[config.mk]
export PLATFORM = ihp-sg13g2
export DESIGN_NAME = block_lock_fsm_flat
export DESIGN_NICKNAME = d
export VERILOG_FILES = /design/src/rtl/pcs_pkg.sv /design/src/rtl/block_lock_fsm_if.sv /design/src/rtl/sat_counter.sv /design/src/rtl/block_lock_fsm.sv /design/src/flat_wrapper.sv
export SDC_FILE = /design/constraint.sdc
export NUM_CORES = 1
export LEC_CHECK = 0
export ABC_AREA = 1
export BUFFER_PORTS_ARGS = -buffer_cell sg13g2_buf_2
export CAP_MARGIN = 20
export CORE_AREA = 20 20 114 141
export CTS_CLUSTER_SIZE = 5
export DETAILED_ROUTE_END_ITERATION = 10
export DIE_AREA = 0 0 134 161
export PLACE_DENSITY = 0.6
export SLEW_MARGIN = 20
export SYNTH_ARGS = -nofsm -noshare
export SYNTH_HDL_FRONTEND = slang
export SYNTH_HIERARCHICAL = 1
export SYNTH_SLANG_ARGS = --single-unit
[constraint.sdc]
create_clock -name i_clk -period 2.8 [get_ports i_clk]
set_clock_uncertainty 0.2 [all_clocks]
set_input_delay 0.42 -clock i_clk [delete_from_list [all_inputs] [get_ports i_clk]]
set_output_delay 0.42 -clock i_clk [all_outputs]
set_load 0.005 [all_outputs]
[src/rtl/pcs_pkg.sv]
// Shared 64b/66b PCS definitions: sync-header codes, the block-lock state type
// and the header classification helper.
package pcs_pkg;

   localparam logic [1:0] SYNC_HDR_DATA = 2'b01;
   localparam logic [1:0] SYNC_HDR_CTRL = 2'b10;

   typedef enum logic [1:0] {
      RESET_CNT,
      TEST_SH,
      SLIP,
      SLIP_HOLD
   } lock_state_t;

   function automatic logic sh_is_valid(input logic [1:0] hdr);
      return (hdr == SYNC_HDR_DATA) || (hdr == SYNC_HDR_CTRL);
   endfunction

endpackage

[src/rtl/block_lock_fsm_if.sv]
// Gearbox-to-lock-controller bundle. The master drives headers and the error
// clear; the slave (lock controller) returns slip, lock, error count and state.
interface block_lock_fsm_if #(
   parameter int HDR_WIDTH     = 2,
   parameter int ERR_CNT_WIDTH = 16
);
   // Handshake: i_sync_hdr is consumed only on cycles with i_hdr_valid=1; there is
   // no back-pressure, so every strobed header is taken in the cycle it is offered.
   logic [HDR_WIDTH-1:0]     i_sync_hdr;
   logic                     i_hdr_valid;
   logic                     i_err_cnt_clr;
   logic                     o_slip;
   logic                     o_block_lock;
   logic [ERR_CNT_WIDTH-1:0] o_hdr_err_cnt;
   pcs_pkg::lock_state_t     o_state;

   modport master (
      output i_sync_hdr, i_hdr_valid, i_err_cnt_clr,
      input  o_slip, o_block_lock, o_hdr_err_cnt, o_state
   );

   modport slave (
      input  i_sync_hdr, i_hdr_valid, i_err_cnt_clr,
      output o_slip, o_block_lock, o_hdr_err_cnt, o_state
   );

endinterface

[src/rtl/sat_counter.sv]
// Saturating up-counter with synchronous clear; clear has priority over increment.
module sat_counter #(
   parameter int WIDTH = 16
) (
   input  logic             i_clk,
   input  logic             i_reset,
   input  logic             i_inc,
   input  logic             i_clr,
   output logic [WIDTH-1:0] o_cnt
);

   logic [WIDTH-1:0] cnt_q, cnt_d;

   always_comb begin
      cnt_d = cnt_q;
      if (i_clr) begin
         cnt_d = '0;
      end else if (i_inc && (cnt_q != {WIDTH{1'b1}})) begin
         cnt_d = cnt_q + WIDTH'(1);
      end
   end

   always_ff @(posedge i_clk or posedge i_reset) begin
      if (i_reset) begin
         cnt_q <= '0;
      end else begin
         cnt_q <= cnt_d;
      end
   end

   assign o_cnt = cnt_q;

endmodule

[src/rtl/block_lock_fsm.sv]
// 64b/66b block-lock controller: slips the gearbox until sync headers line up,
// then holds lock until too many invalid headers land in one test window.
module block_lock_fsm
   import pcs_pkg::*;
#(
   parameter int HDR_WIDTH     = 2,
   parameter int SH_WINDOW     = 64,
   parameter int INVALID_MAX   = 16,
   parameter int SLIP_WAIT     = 4,
   parameter int ERR_CNT_WIDTH = 16
) (
   input logic            i_clk,
   input logic            i_reset,
   block_lock_fsm_if.slave bus
);

   localparam int SH_CNT_W  = $clog2(SH_WINDOW) + 1;
   localparam int INV_CNT_W = $clog2(INVALID_MAX + 1);
   localparam int WAIT_W    = (SLIP_WAIT > 0) ? $clog2(SLIP_WAIT + 1) : 1;

   lock_state_t          state_q, state_d;
   logic [SH_CNT_W-1:0]  sh_cnt_q, sh_cnt_d, sh_cnt_inc;
   logic [INV_CNT_W-1:0] inv_cnt_q, inv_cnt_d, inv_cnt_inc;
   logic [WAIT_W-1:0]    wait_cnt_q, wait_cnt_d;
   logic                 lock_q, lock_d;
   logic                 slip_q, slip_d;
   logic                 err_inc;
   logic [HDR_WIDTH-1:0] hdr;
   logic                 hdr_ok;

   assign hdr         = bus.i_sync_hdr;
   assign hdr_ok      = sh_is_valid(hdr);
   assign sh_cnt_inc  = sh_cnt_q + SH_CNT_W'(1);
   assign inv_cnt_inc = inv_cnt_q + INV_CNT_W'(!hdr_ok);

   always_comb begin
      state_d    = state_q;
      sh_cnt_d   = sh_cnt_q;
      inv_cnt_d  = inv_cnt_q;
      wait_cnt_d = wait_cnt_q;
      lock_d     = lock_q;
      err_inc    = 1'b0;
      case (state_q)
         RESET_CNT: begin
            sh_cnt_d  = '0;
            inv_cnt_d = '0;
            state_d   = TEST_SH;
         end
         TEST_SH: begin
            if (bus.i_hdr_valid) begin
               sh_cnt_d  = sh_cnt_inc;
               inv_cnt_d = inv_cnt_inc;
               err_inc   = lock_q && !hdr_ok;
               // Loss of lock is checked before window completion so it wins on the last header.
               if (!lock_q && !hdr_ok) begin
                  state_d = SLIP;
               end else if (lock_q && (inv_cnt_inc == INV_CNT_W'(INVALID_MAX))) begin
                  lock_d  = 1'b0;
                  state_d = SLIP;
               end else if (sh_cnt_inc == SH_CNT_W'(SH_WINDOW)) begin
                  lock_d  = 1'b1;
                  state_d = RESET_CNT;
               end
            end
         end
         SLIP: begin
            wait_cnt_d = '0;
            state_d    = SLIP_HOLD;
         end
         SLIP_HOLD: begin
            if (SLIP_WAIT == 0) begin
               state_d = RESET_CNT;
            end else if (bus.i_hdr_valid) begin
               wait_cnt_d = wait_cnt_q + WAIT_W'(1);
               if (wait_cnt_d == WAIT_W'(SLIP_WAIT)) begin
                  state_d = RESET_CNT;
               end
            end
         end
         default: state_d = RESET_CNT;
      endcase
      slip_d = (state_d == SLIP);
   end

   always_ff @(posedge i_clk or posedge i_reset) begin
      if (i_reset) begin
         state_q    <= RESET_CNT;
         sh_cnt_q   <= '0;
         inv_cnt_q  <= '0;
         wait_cnt_q <= '0;
         lock_q     <= 1'b0;
         slip_q     <= 1'b0;
      end else begin
         state_q    <= state_d;
         sh_cnt_q   <= sh_cnt_d;
         inv_cnt_q  <= inv_cnt_d;
         wait_cnt_q <= wait_cnt_d;
         lock_q     <= lock_d;
         slip_q     <= slip_d;
      end
   end

   sat_counter #(
      .WIDTH(ERR_CNT_WIDTH)
   ) u_err_cnt (
      .i_clk   (i_clk),
      .i_reset (i_reset),
      .i_inc   (err_inc),
      .i_clr   (bus.i_err_cnt_clr),
      .o_cnt   (bus.o_hdr_err_cnt)
   );

   assign bus.o_slip       = slip_q;
   assign bus.o_block_lock = lock_q;
   assign bus.o_state      = state_q;

endmodule
[src/flat_wrapper.sv]
// flat-port wrapper written by rule: the top's interface ports become plain ports
module block_lock_fsm_flat import pcs_pkg::*;
#(
   parameter int HDR_WIDTH     = 2,
   parameter int SH_WINDOW     = 64,
   parameter int INVALID_MAX   = 16,
   parameter int SLIP_WAIT     = 4,
   parameter int ERR_CNT_WIDTH = 16
)
  (i_clk, i_reset, bus_i_sync_hdr, bus_i_hdr_valid, bus_i_err_cnt_clr, bus_o_slip, bus_o_block_lock, bus_o_hdr_err_cnt, bus_o_state);
  block_lock_fsm_if #(.HDR_WIDTH(HDR_WIDTH), .ERR_CNT_WIDTH(ERR_CNT_WIDTH)) bus_i ();
  input logic i_clk;
  input logic i_reset;
  input wire logic [$bits(bus_i.i_sync_hdr)-1:0] bus_i_sync_hdr;
  input wire logic [$bits(bus_i.i_hdr_valid)-1:0] bus_i_hdr_valid;
  input wire logic [$bits(bus_i.i_err_cnt_clr)-1:0] bus_i_err_cnt_clr;
  output wire logic [$bits(bus_i.o_slip)-1:0] bus_o_slip;
  output wire logic [$bits(bus_i.o_block_lock)-1:0] bus_o_block_lock;
  output wire logic [$bits(bus_i.o_hdr_err_cnt)-1:0] bus_o_hdr_err_cnt;
  output wire logic [$bits(bus_i.o_state)-1:0] bus_o_state;
  assign bus_i.i_sync_hdr = bus_i_sync_hdr;
  assign bus_i.i_hdr_valid = bus_i_hdr_valid;
  assign bus_i.i_err_cnt_clr = bus_i_err_cnt_clr;
  assign bus_o_slip = bus_i.o_slip;
  assign bus_o_block_lock = bus_i.o_block_lock;
  assign bus_o_hdr_err_cnt = bus_i.o_hdr_err_cnt;
  assign bus_o_state = bus_i.o_state;
  block_lock_fsm #(.HDR_WIDTH(HDR_WIDTH), .SH_WINDOW(SH_WINDOW), .INVALID_MAX(INVALID_MAX), .SLIP_WAIT(SLIP_WAIT), .ERR_CNT_WIDTH(ERR_CNT_WIDTH)) u_core (.i_clk(i_clk), .i_reset(i_reset), .bus(bus_i));
endmodule
==> results of run 1 <==
through the flow:
step / worst slack (ns) / total power (uW) / utilization / cell area, um2
global route: 0.3219 / 1464 / 0.3530 / 3872
CTS: 0.5246 / 1400 / 0.3530 / 3872
finish: 0.5297 / 1385 / 0.3530 / 3872
floorplan: 0.9912 / 1072 / - / 3446
detailed placement: 0.5565 / 1154 / 0.3386 / 3714
global placement: 0.6590 / 1147 / 0.3386 / 3714
power by group through the flow:
stage          clock [uW]  combinational, uW  sequential, uW
2_1_floorplan           0                190             882
3_3_place_gp            0                252             895
3_5_place_dp            0                257             897
4_1_cts               254                257             889
5_1_grt               274                293             897
6_report              245                252             888
final cells by class:
cell class / count / area, um2 / share of cell area
inverter: 41 / 225.0 / 0.05811
timing repair buffer: 36 / 306.6 / 0.07919
multi-input combinational: 168 / 1468 / 0.3791
clock inverter: 5 / 27.22 / 0.007029
clock buffer: 9 / 130.6 / 0.03374
sequential: 35 / 1715 / 0.4428
placed cells by master (no fill, tap or decap), types with 5 or more instances in the layout:
cell type / Yosys / layout
sg13g2_nand2_1: 50 / 50
sg13g2_buf_2: 1 / 25
sg13g2_buf_1: 2 / 11
sg13g2_nand3_1: 23 / 23
sg13g2_dfrbpq_1: 35 / 35
sg13g2_a21oi_1: 12 / 12
sg13g2_nand2_2: 8 / 8
sg13g2_xnor2_1: 5 / 5
sg13g2_inv_1: 40 / 45
sg13g2_nor3_1: 19 / 19
sg13g2_buf_4: 1 / 9
sg13g2_o21ai_1: 10 / 10
sg13g2_nor2_1: 27 / 27
registers in the layout (all words and copies together), names as in the netlist:
signal	flops
u_core/wait_cnt_q	3
u_core/u_err_cnt/o_cnt	16
u_core/inv_cnt_q	5
u_core/sh_cnt_q	7
u_core/bus.o_slip	1
u_core/bus.o_block_lock	1
u_core/bus.o_state	2
layer usage:
metal | part of all wire | vias to the layer above
Metal5 | 0 | -
Metal4 | 0.010 | 0
Metal3 | 0.42 | 10
Metal2 | 0.57 | 677
Metal1 | - | 904
worst max path at each step:
stage | start | to
after floorplan | u_core/u_err_cnt/o_cnt[0] | u_core/u_err_cnt/o_cnt[14]
after global placement | u_core/u_err_cnt/o_cnt[0] | u_core/u_err_cnt/o_cnt[7]
after detailed placement | u_core/u_err_cnt/o_cnt[0] | u_core/u_err_cnt/o_cnt[7]
after CTS | u_core/u_err_cnt/o_cnt[0] | u_core/u_err_cnt/o_cnt[11]
after global routing | u_core/u_err_cnt/o_cnt[0] | u_core/u_err_cnt/o_cnt[11]
final | u_core/u_err_cnt/o_cnt[0] | u_core/u_err_cnt/o_cnt[9]
critical path, cell delays in order, from the launching register on:
cell	delay [ns]
sg13g2_dfrbpq_1	0.25
sg13g2_nand2_2	0.09
sg13g2_nor3_2	0.13
sg13g2_nand4_1	0.21
sg13g2_nor3_2	0.16
sg13g2_nand4_1	0.24
sg13g2_nor3_2	0.15
sg13g2_nand3_1	0.14
sg13g2_nand2_2	0.06
sg13g2_buf_1	0.17
sg13g2_buf_1	0.21
sg13g2_nand3_1	0.10
sg13g2_nand2_1	0.06
cell families after synthesis:
family | after synthesis | share of synthesized area
and+or+nand+nor | 140 | 0.3428
buffers and inverters | 45 | 0.07636
DFF | 35 | 0.4976
AOI/OAI and AO/OA | 23 | 0.06214
xor gates and xnor gates | 5 | 0.02106
==> results summary, run 1 <==
By area the synthesized netlist is led by sg13g2_dfrbpq_1, sg13g2_nand2_1, sg13g2_inv_1. Setup repair after global routing left no endpoint under its margin. The data arrival time of the critical path is 2.17 ns. The top fanout value on the critical path is 8. The commonest cells after synthesis are sg13g2_nand2_1, sg13g2_inv_1, sg13g2_dfrbpq_1. The largest net degree at the start of global routing is 9. The setup check on the worst reg-to-reg path leaves a slack of 0.53 ns. The first detailed-routing pass ran for 4 iterations. The cell internal power dissipation came out at about 1100 uW.

The peak clock frequency supported by timing came out at between 400 and 500 MHz. The cell count after placement is 280. The maximum level of the CTS H-tree is 3. The effective utilization at floorplan is 0.3141. The longest clock path from root to sink contains 2 buffers. The path type of the worst setup path is reg -> reg. The total of flip-flops plus latches after synthesis is 35. The worst hold slack came out at 0.09219 ns. The max-fanout violation count is 0.

The cell taking the most area after synthesis is sg13g2_dfrbpq_1. The number of tap cells inserted came out at 0. The DRC violation count after routing came out at 0. The startpoint identified for the worst register-to-register timing path is u_core/u_err_cnt/o_cnt[0].

After the first detailed-routing iteration, the DRC count stood at 152. The final wirelength is 6030 um. The number of warnings printed during yosys synthesis is 5. Global routing finished with a remaining overflow of 0. The Metal4 wirelength from detailed routing came out at 60 um. The number of vias per cell after detailed routing came out at 5.412. In this run, CTS created clock tree buffers numbering 9. The switching part of the total power came out at 0.2383. The count of cells along the worst hold path came out at 2. The final critical path time including I/O delays and setup came out at 2.270 ns. The root buffer cell is sg13g2_buf_4. The initial antenna violation count was 0.

The clock latency at the later pin of the worst-skew pair came out at 0.22 ns. The net count after synthesis is 254. The tool flagged a number of max-cap violations equal to 0.

The run finished with clean final reports. The clock-pin slew of the registers on the worst-case setup and hold paths came out at roughly 0.040 ns. In this run the worst hold path is classified as reg -> reg.

Dividing the detail-routed wire length by the instance count gives between 20 and 25 um. In the detailed route, the total length drawn on Metal3 is 2537 um. The proportion of synthesized chip area in sequential cells came out at 0.4976. The area of the mapped netlist came out at 3446 um2. The number of hold violations in the final report is 0.

The number of top-level pins came out at 26. The number of global-route vias before repair came to 1,646. The max-slew violation total from the final report came out at 0. The most utilized layer in the global route result is Metal2. The clock sink count came out at 35. The die area is 21,570 um2.

For this run, global-route usage on Metal3 was measured as 0.05959. The leakage power is approximately 0.45 uW. 0 antenna diodes ended up in the layout. The global placement routability congestion came out at 0.4698.

The non-filler instance count after layout is 294. For this run, global-route usage on Metal4 was measured as 0. The total via count after detailed routing came out at 1,591. The critical path data required time came out at 2.70 ns. The commonest register cell after synthesis is sg13g2_dfrbpq_1.

The number of setup buffers added after CTS came out at 0. Measured along the y axis, the die boundary spans 161 um. IR analysis of the VDD net gives a maximum drop of 1.705 mV. At the end of the flow, the number of nets in the layout was around 300. The relative max-transition margin came out at 0.9007. The worst hold path terminates at u_core/inv_cnt_q[2].

The worst hold path startpoint is u_core/inv_cnt_q[2]. TritonCTS built the clock tree. The core outline area is between 10,000 and 15,000 um2. The actual slew at the worst max-slew pin is 0.2490 ns.

The endpoint identified for the worst register-to-register timing path is u_core/u_err_cnt/o_cnt[9]. The detailed placer's ending HPWL is 4692 um. The signed area change from the synthesized netlist to the final layout is 12.37%. For this design, the CTS-stage hold fixing added 0 buffers. sg13g2_nand2_1 is the most common cell in the netlist. Counting cells, the worst reg-to-reg path comes to 12.

The net switching component of the power came out at 330.1 uW. The share of final-layout standard cells stronger than drive strength 1 came out at 0.1633. The first global-routing pass estimated approximately 9700 um of wire.

The clock network power share came out at 0.177. The sort of element at the start of the critical path is a register. The number of distinct library cells after synthesis came out at 21. After filler insertion, the fill cell instance count of the layout stands at 750. The power per cell area is 357.7 nW/um2. The Metal2 capacity usage during global routing is 0.1093. The share of total power dissipated in combinational logic is 0.182. The remaining number of nets flagged by the antenna check after routing came out at 0. For this run, the total global-route usage over all layers was measured as 0.04074. Post-CTS repair changed the size of 0 cells. Buffers placed on the I/O ports in this run total 25. The routed length on Metal2 is 3432 um. The type of element capturing the critical path is a register. Setup violations remaining at the end of the flow were counted as 0. After technology mapping, the gate count stands at 248. Measured along the x axis, the die boundary spans 134 um.

The area share of the largest cell type after synthesis came out at 0.4976. The mean cell area of the mapped netlist is approximately 14 um2. The setup TNS after final layout is 0 ns. Of the available clock period, the critical path in the final layout requires 0.8108. The number of placement rows is 31. Of the total power, registers draw 0.641.
(Power assumes the default switching activity.)
==> run 2: changes to the inputs <==
==> constraint.sdc (replaced) <==
create_clock -name i_clk -period 2.25 [get_ports i_clk]
set_clock_uncertainty 0.2 [all_clocks]
set_input_delay 0.3375 -clock i_clk [delete_from_list [all_inputs] [get_ports i_clk]]
set_output_delay 0.3375 -clock i_clk [all_outputs]
set_load 0.005 [all_outputs]
==> run 2 against run 1 <==
Worst setup slack lost 0.38 ns. Hold slack gained 0.0041 ns. Global-route usage shrank 0.22 points. Via count grew 2.3%. Critical path depth grew 1. Sequential cell count is the same. Core utilization grew 0.17 points. Wire length shrank 3.0%. Cell count grew 0.34%. Power grew 24%. Critical path type unchanged. Largest cell class unchanged.
==> results summary, run 2 (same netlist as run 1, synthesis figures left out) <==
The proportion of power drawn by combinational gates came out at 0.184. The initial antenna violation count came out at 0. The worst hold slack is just under 0.1 ns. The net count of the finished layout is ~300. The minimum setup slack after placement came out at ~0.16 ns. The number of global-route vias before repair is 1,523.

The clock latency at the later pin of the worst-skew pair is 0.22 ns. In this run the count of I/O pins placed on the die edge is 26. The count of port buffers added during placement came out at 25. Of all nets on the critical path, the largest fanout is 8. The die covers about 22,000 um2. The share of the clock period used by the worst path after layout came out at 0.9328. The effective utilization at floorplan came out at 0.3141.

The final worst slack is 0.1511 ns. The worst min-delay path category is reg -> reg. The horizontal extent of the die is 134 um. For the final routed database, the setup TNS stands at 0 ns. The Metal4 wirelength from detailed routing came out at 108 um. The clock tree synthesis step divided the H-tree into 3 levels. The worst-case IR drop observed on VDD is about 4.5 mV. STA puts the critical path data arrival time at 2.00 ns.

The aggregate global-route resource usage is 0.03857. STA classifies the critical path startpoint as a register. 0 antenna diodes ended up in the layout.

In this run the clock root is driven by a sg13g2_buf_4. The routed length per instance is about 20 um. The library cells used most frequently in the layout, excluding fill and tap cells, are sg13g2_nand2_1, sg13g2_inv_1, sg13g2_dfrbpq_1. The share of total power in sequential cells came out at 0.645. After clock tree synthesis, the setup repair step added 0 buffers. The first global-routing pass estimated between 9000 and 10,000 um of wire.

The number of vias per cell after detailed routing came out at 5.519. The routed length on Metal2 came out at 3384 um. The number of tap cells inserted is 0. The relative max-transition margin is 0.9089. The actual slew at the worst max-slew pin is 0.2283 ns. The quantity of hold-fixing buffers added after cts is 0.

The vertical die dimension is 161 um. The max-cap violation count is 0. The run finished with clean final reports. The TritonCTS buffer count came out at 9.

Entering global routing, the biggest net connects 9 pins. Leaving out fill and tap cells, the most frequent cell in the layout is sg13g2_nand2_1. The peak clock frequency supported by timing is between 400 and 500 MHz. Gates resized during post-CTS repair numbered 0. The number of placement rows came out at 31. The final route contains 1,628 vias. The routed length on Metal3 is approximately 2400 um.

The leakage power is 0.4507 uW. The non-filler instance count after layout is 295. The remaining global-route overflow came out at 0. The switching part of the total power is 0.2338.

The final critical path time including I/O delays and setup came out at 2.099 ns. The power per cell area is about 440 nW/um2. The clock network power share is 0.171. The pre-antenna-repair detailed-routing pass consisted of 4 iterations. The signed area change from the synthesized netlist to the final layout came out at 12.90%. The final count of negative-setup-slack endpoints is 0. The share of final-layout standard cells stronger than drive strength 1 is 0.1729. At the worst endpoint, the required time is approximately 2.2 ns. The number of hold violations in the final report is 0.

The first routing iteration left 75 violations. The detailed placer's ending HPWL came out at 4614 um. The cell count after placement is 279. Setup repair after global routing left no endpoint under its margin. The remaining number of nets flagged by the antenna check after routing came out at 0. The worst setup path is captured at a register.

The max-fanout violation count is 0. The final wirelength is between 5000 and 6000 um. The analysis attributes to net switching a power of 401.1 uW. The clock-pin slew of the registers on the worst-case setup and hold paths came out at 0.04 ns. The internal power of the cells totals between 1000 and 1500 uW. The share of the core filled with cells is 0.3547. The longest clock path from root to sink contains 2 buffers. The core outline area came out at 10,970 um2. The setup path with the least slack is of type reg -> reg. The global placement routability congestion is 0.4698.

The number of flip-flops under the largest register name came out at 16. The CTS tree is done. The DRC violation count after routing came out at 0.

The max-slew violation total from the final report is 0. The clock drives 35 sinks.
[run 2: final timing paths]
path                                            from                    endpoint  slack [ns]  depth (start not counted)
max                        u_core/u_err_cnt/o_cnt[0]   u_core/u_err_cnt/o_cnt[4]        0.15                         13
min                               u_core/sh_cnt_q[5]          u_core/sh_cnt_q[5]         0.1                          2
max reg2reg                u_core/u_err_cnt/o_cnt[0]   u_core/u_err_cnt/o_cnt[4]        0.15                         13
min reg2reg                       u_core/sh_cnt_q[5]          u_core/sh_cnt_q[5]         0.1                          2
max in group asynchronous                    i_reset           u_core/bus.o_slip        1.15                          4
min in group asynchronous                    i_reset  u_core/u_err_cnt/o_cnt[12]        0.15                          2
[run 2: final cells by class]
class / instances / area, um2
timing repair buffer: 37 / 324.8
clock buffer: 9 / 130.6
sequential: 35 / 1715
multi-input combinational: 168 / 1468
fill: 747 / 7078
inverter: 41 / 225.0
clock inverter: 5 / 27.22
[run 2: worst max-delay path: stages, from the launching register on]
cell	delay, ns
sg13g2_dfrbpq_1	0.25
sg13g2_nand2_2	0.09
sg13g2_nor3_2	0.13
sg13g2_nand4_1	0.14
sg13g2_buf_2	0.11
sg13g2_nor3_2	0.12
sg13g2_nand4_1	0.23
sg13g2_nor3_2	0.15
sg13g2_nand3_1	0.14
sg13g2_nand2_2	0.09
sg13g2_nand2_2	0.11
sg13g2_buf_4	0.13
sg13g2_nand2_1	0.04
sg13g2_nand2_1	0.04
[run 2: metal layers]
layer,part of all wire,track usage
Metal3,0.40,0.05926
Metal2,0.58,0.09976
Metal5,0,0
Metal4,0.018,0
[run 2: power by group through the flow]
| stage | registers [uW] | clock network [uW] | logic, uW |
|---|---|---|---|
| 2_1_floorplan | 1100 | 0 | 236 |
| 3_3_place_gp | 1110 | 0 | 317 |
| 3_5_place_dp | 1120 | 0 | 318 |
| 4_1_cts | 1110 | 305 | 321 |
| 5_1_grt | 1120 | 329 | 359 |
| 6_report | 1110 | 294 | 316 |
[run 2: stage by stage]
stage | area (um2) | power [uW]
2_1_floorplan | 3446 | 1333
3_5_place_dp | 3716 | 1435
6_report | 3890 | 1715
3_3_place_gp | 3716 | 1430
5_1_grt | 3890 | 1807
4_1_cts | 3874 | 1733
==> run 3: changes to the inputs <==
--- a/config.mk
+++ b/config.mk
@@ -8,11 +8,12 @@
 export ABC_AREA = 1
 export BUFFER_PORTS_ARGS = -buffer_cell sg13g2_buf_2
 export CAP_MARGIN = 20
-export CORE_AREA = 20 20 114 141
+export CORE_AREA = 20 20 100 122
 export CTS_CLUSTER_SIZE = 5
 export DETAILED_ROUTE_END_ITERATION = 10
-export DIE_AREA = 0 0 134 161
-export PLACE_DENSITY = 0.6
+export DIE_AREA = 0 0 120 142
+export MAX_ROUTING_LAYER = Metal4
+export PLACE_DENSITY = 0.75
 export SLEW_MARGIN = 20
 export SYNTH_ARGS = -nofsm -noshare
 export SYNTH_HDL_FRONTEND = slang
==> run 3 against run 2 <==
Final area rose by 0.75%. Cell count up 1.7%. Sequential cell count stayed put. Register-to-register slack about the same. Non-clock buffer count is 5 higher. Critical endpoint is now u_core/u_err_cnt/o_cnt[7]. Highest routed layer unchanged.
==> results summary, run 3 (same netlist as run 1, synthesis figures left out) <==
The horizontal extent of the die is 120 um. The aggregate global-route resource usage is 0.07420. The run finished with clean final reports. The vertical die dimension is 142 um.

Leaving out fill and tap cells, the most frequent cells in the layout are sg13g2_nand2_1, sg13g2_inv_1, sg13g2_dfrbpq_1. After detailed routing, the Metal3 layer carries ~2400 um of wire. The effective utilization at floorplan is 0.4400. The remaining global-route overflow came out at 0. Prior to clock tree synthesis, the placed netlist has a worst setup slack of ~0.11 ns. Once detail routing completed, the nets flagged for antenna violations numbered 0. Dividing the detail-routed wire length by the instance count gives 20.98 um.

The final worst slack came out at 0.1549 ns. The clock-pin slew of the registers on the worst-case setup and hold paths came out at 0.04 ns. The max-slew violation total from the final report is 0. The number of detailed-routing iterations run before antenna repair is 4.

The DRC violation count after routing came out at 0. The max-cap violation count is 0. The total via count after detailed routing came out at 1,745. The number of flip-flops under the largest register name is 16. The register area came out at 1716 um2. Setup violations remaining at the end of the flow were counted as 0. Summing all multi-input logic gate instances after layout gives 1468 um2. The maximum level of the CTS H-tree came out at 3. The delay of the slowest cell on the worst path is 0.23 ns. The number of clock buffers added by TritonCTS is 9. The initialized floorplan defines 26 standard-cell rows.

The core outline area came out at 7831 um2. The leakage power came out at 0.2576 uW. The first routing iteration left 101 violations. The final wirelength is 6293 um.

The largest vdd supply drop came out at 6.220 mV. The routed length on Metal2 came out at 3562 um. STA classifies the critical path endpoint as a register.

Setup repair after global routing left no endpoint under its margin. The initial antenna violation count is 0. The signal on the critical path passes through nand2_2 -> nor3_2 -> nand4_1 -> nor3_2 -> nand4_1 -> nor3_2 -> nand3_1 -> nand2_2 -> nand2_2 -> buf_2 -> nand2_1 -> nand2_1. The number of tap cells inserted came out at 0. Relative to the synthesized area, the layout overhead comes to 13.74%. The share of final-layout standard cells stronger than drive strength 1 came out at 0.1667. Entering global routing, the biggest net connects 9 pins. The routed design uses 285 um of Metal4 wire.

The max-fanout violation count is 0. The number of top-level pins came out at 26. At the end of routability-driven placement, the weighted congestion stood at 0.6004. The top fanout value on the critical path is 8. The path type of the worst setup path is reg -> reg. The first-pass GRT wire length came out at 9928 um.

The critical path data required time is 2.16 ns. The number of hold violations in the final report is 0. The root buffer cell is sg13g2_buf_4. The clock sink count came out at 35. The antenna diode count came out at 0. The net count of the finished layout is between 300 and 400. The largest individual stage delay along the critical path comes from the cell sg13g2_dfrbpq_1. The sort of element at the start of the critical path is a register.

For the finished layout, the period the worst path requires is roughly 2.1 ns. The CTS tree is done. The number of global-route vias before repair came to 1,625. The count of port buffers added during placement is 25. The clock latency at the later pin of the worst-skew pair is 0.23 ns. Power spread over the standard cell area amounts to 441.2 nW/um2. The setup TNS after final layout came out at 0 ns. The share of the clock period used by the worst path after layout is 0.9311. The number of vias per cell after detailed routing came out at 5.817. Leaving out fill and tap cells, the most frequent cell in the layout is sg13g2_nand2_1. The actual slew at the worst max-slew pin came out at approximately 0.24 ns. The data arrival time of the critical path is 2.01 ns. The tightest min-delay check is of the reg -> reg type.

Fill cells in the final layout number around 480. The detailed placer's ending HPWL is 4711 um. The quantity of hold-fixing buffers added after cts is 0. Timing would allow up to 477.3 MHz. The number of buffers on the longest clock path came out at 2. The relative max-transition margin came out at 0.9055.

The die area is 17,040 um2.
[run 3: cell count changes in the layout (fill, tap and decap cells not counted)]
| cell | change |
|---|---|
| sg13g2_dfrbpq_1 | -1 |
| sg13g2_buf_1 | +7 |
| sg13g2_buf_2 | -1 |
| sg13g2_dfrbpq_2 | +1 |
| sg13g2_buf_4 | -1 |
[run 3: metrics by stage]
step | utilization | total power (uW) | instance area [um2] | hold slack, ns | instances
3_5_place_dp | 0.4743 | 1434 | 3714 | 0.08494 | 280
2_1_floorplan | - | 1333 | 3446 | 0.06788 | 248
5_1_grt | 0.5005 | 1819 | 3919 | 0.1185 | 300
3_3_place_gp | 0.4743 | 1419 | 3714 | 0.08083 | 280
4_1_cts | 0.4944 | 1735 | 3872 | 0.09818 | 294
6_report | 0.5005 | 1729 | 3919 | 0.09696 | 300
[run 3: worst paths after layout]
path,end,slack (ns),from,depth (start not counted)
max,u_core/u_err_cnt/o_cnt[7],0.15,u_core/u_err_cnt/o_cnt[1],12
min,u_core/inv_cnt_q[2],0.1,u_core/inv_cnt_q[2],2
max reg2reg,u_core/u_err_cnt/o_cnt[7],0.15,u_core/u_err_cnt/o_cnt[1],12
min reg2reg,u_core/inv_cnt_q[2],0.1,u_core/inv_cnt_q[2],2
max in group asynchronous,u_core/bus.o_block_lock,1.36,i_reset,3
min in group asynchronous,u_core/u_err_cnt/o_cnt[10],0.14,i_reset,2
[run 3: per-layer routing]
metal | global-route usage | vias up | part of all wire
Metal5 | - | - | 0
Metal4 | 0 | 0 | 0.045
Metal3 | 0.07062 | 55 | 0.39
Metal2 | 0.1531 | 764 | 0.57
Metal1 | - | 926 | -
[run 3: power breakdown]
part / switching (uW) / total, uW / internal (uW)
Sequential: 71.9 / 1110 / 1040
Combinational: 192 / 317 / 125
Clock: 151 / 305 / 153
[run 3: area by class of cell]
type	instances	share of cell area
clock buffers	9	0.03333
clock inverters	5	0.006944
inverters	41	0.05741
multi-input cells	168	0.3745
flip-flops and latches	35	0.4380
repair buffers	42	0.08982
[run 3: repair_timing]
| action | in CTS | in global routing |
|---|---|---|
| resized for setup | 0 | 2 |
| setup buffers | 0 | 6 |
| endpoints found under the setup margin | 0 | 15 |
[run 3: critical path: cells and delay by family, from the launching register on]
family	cells	cell delay (ns)
AND/OR/NAND/NOR	11	1.40
buffers and inverters	1	0.15
flip-flops	1	0.23
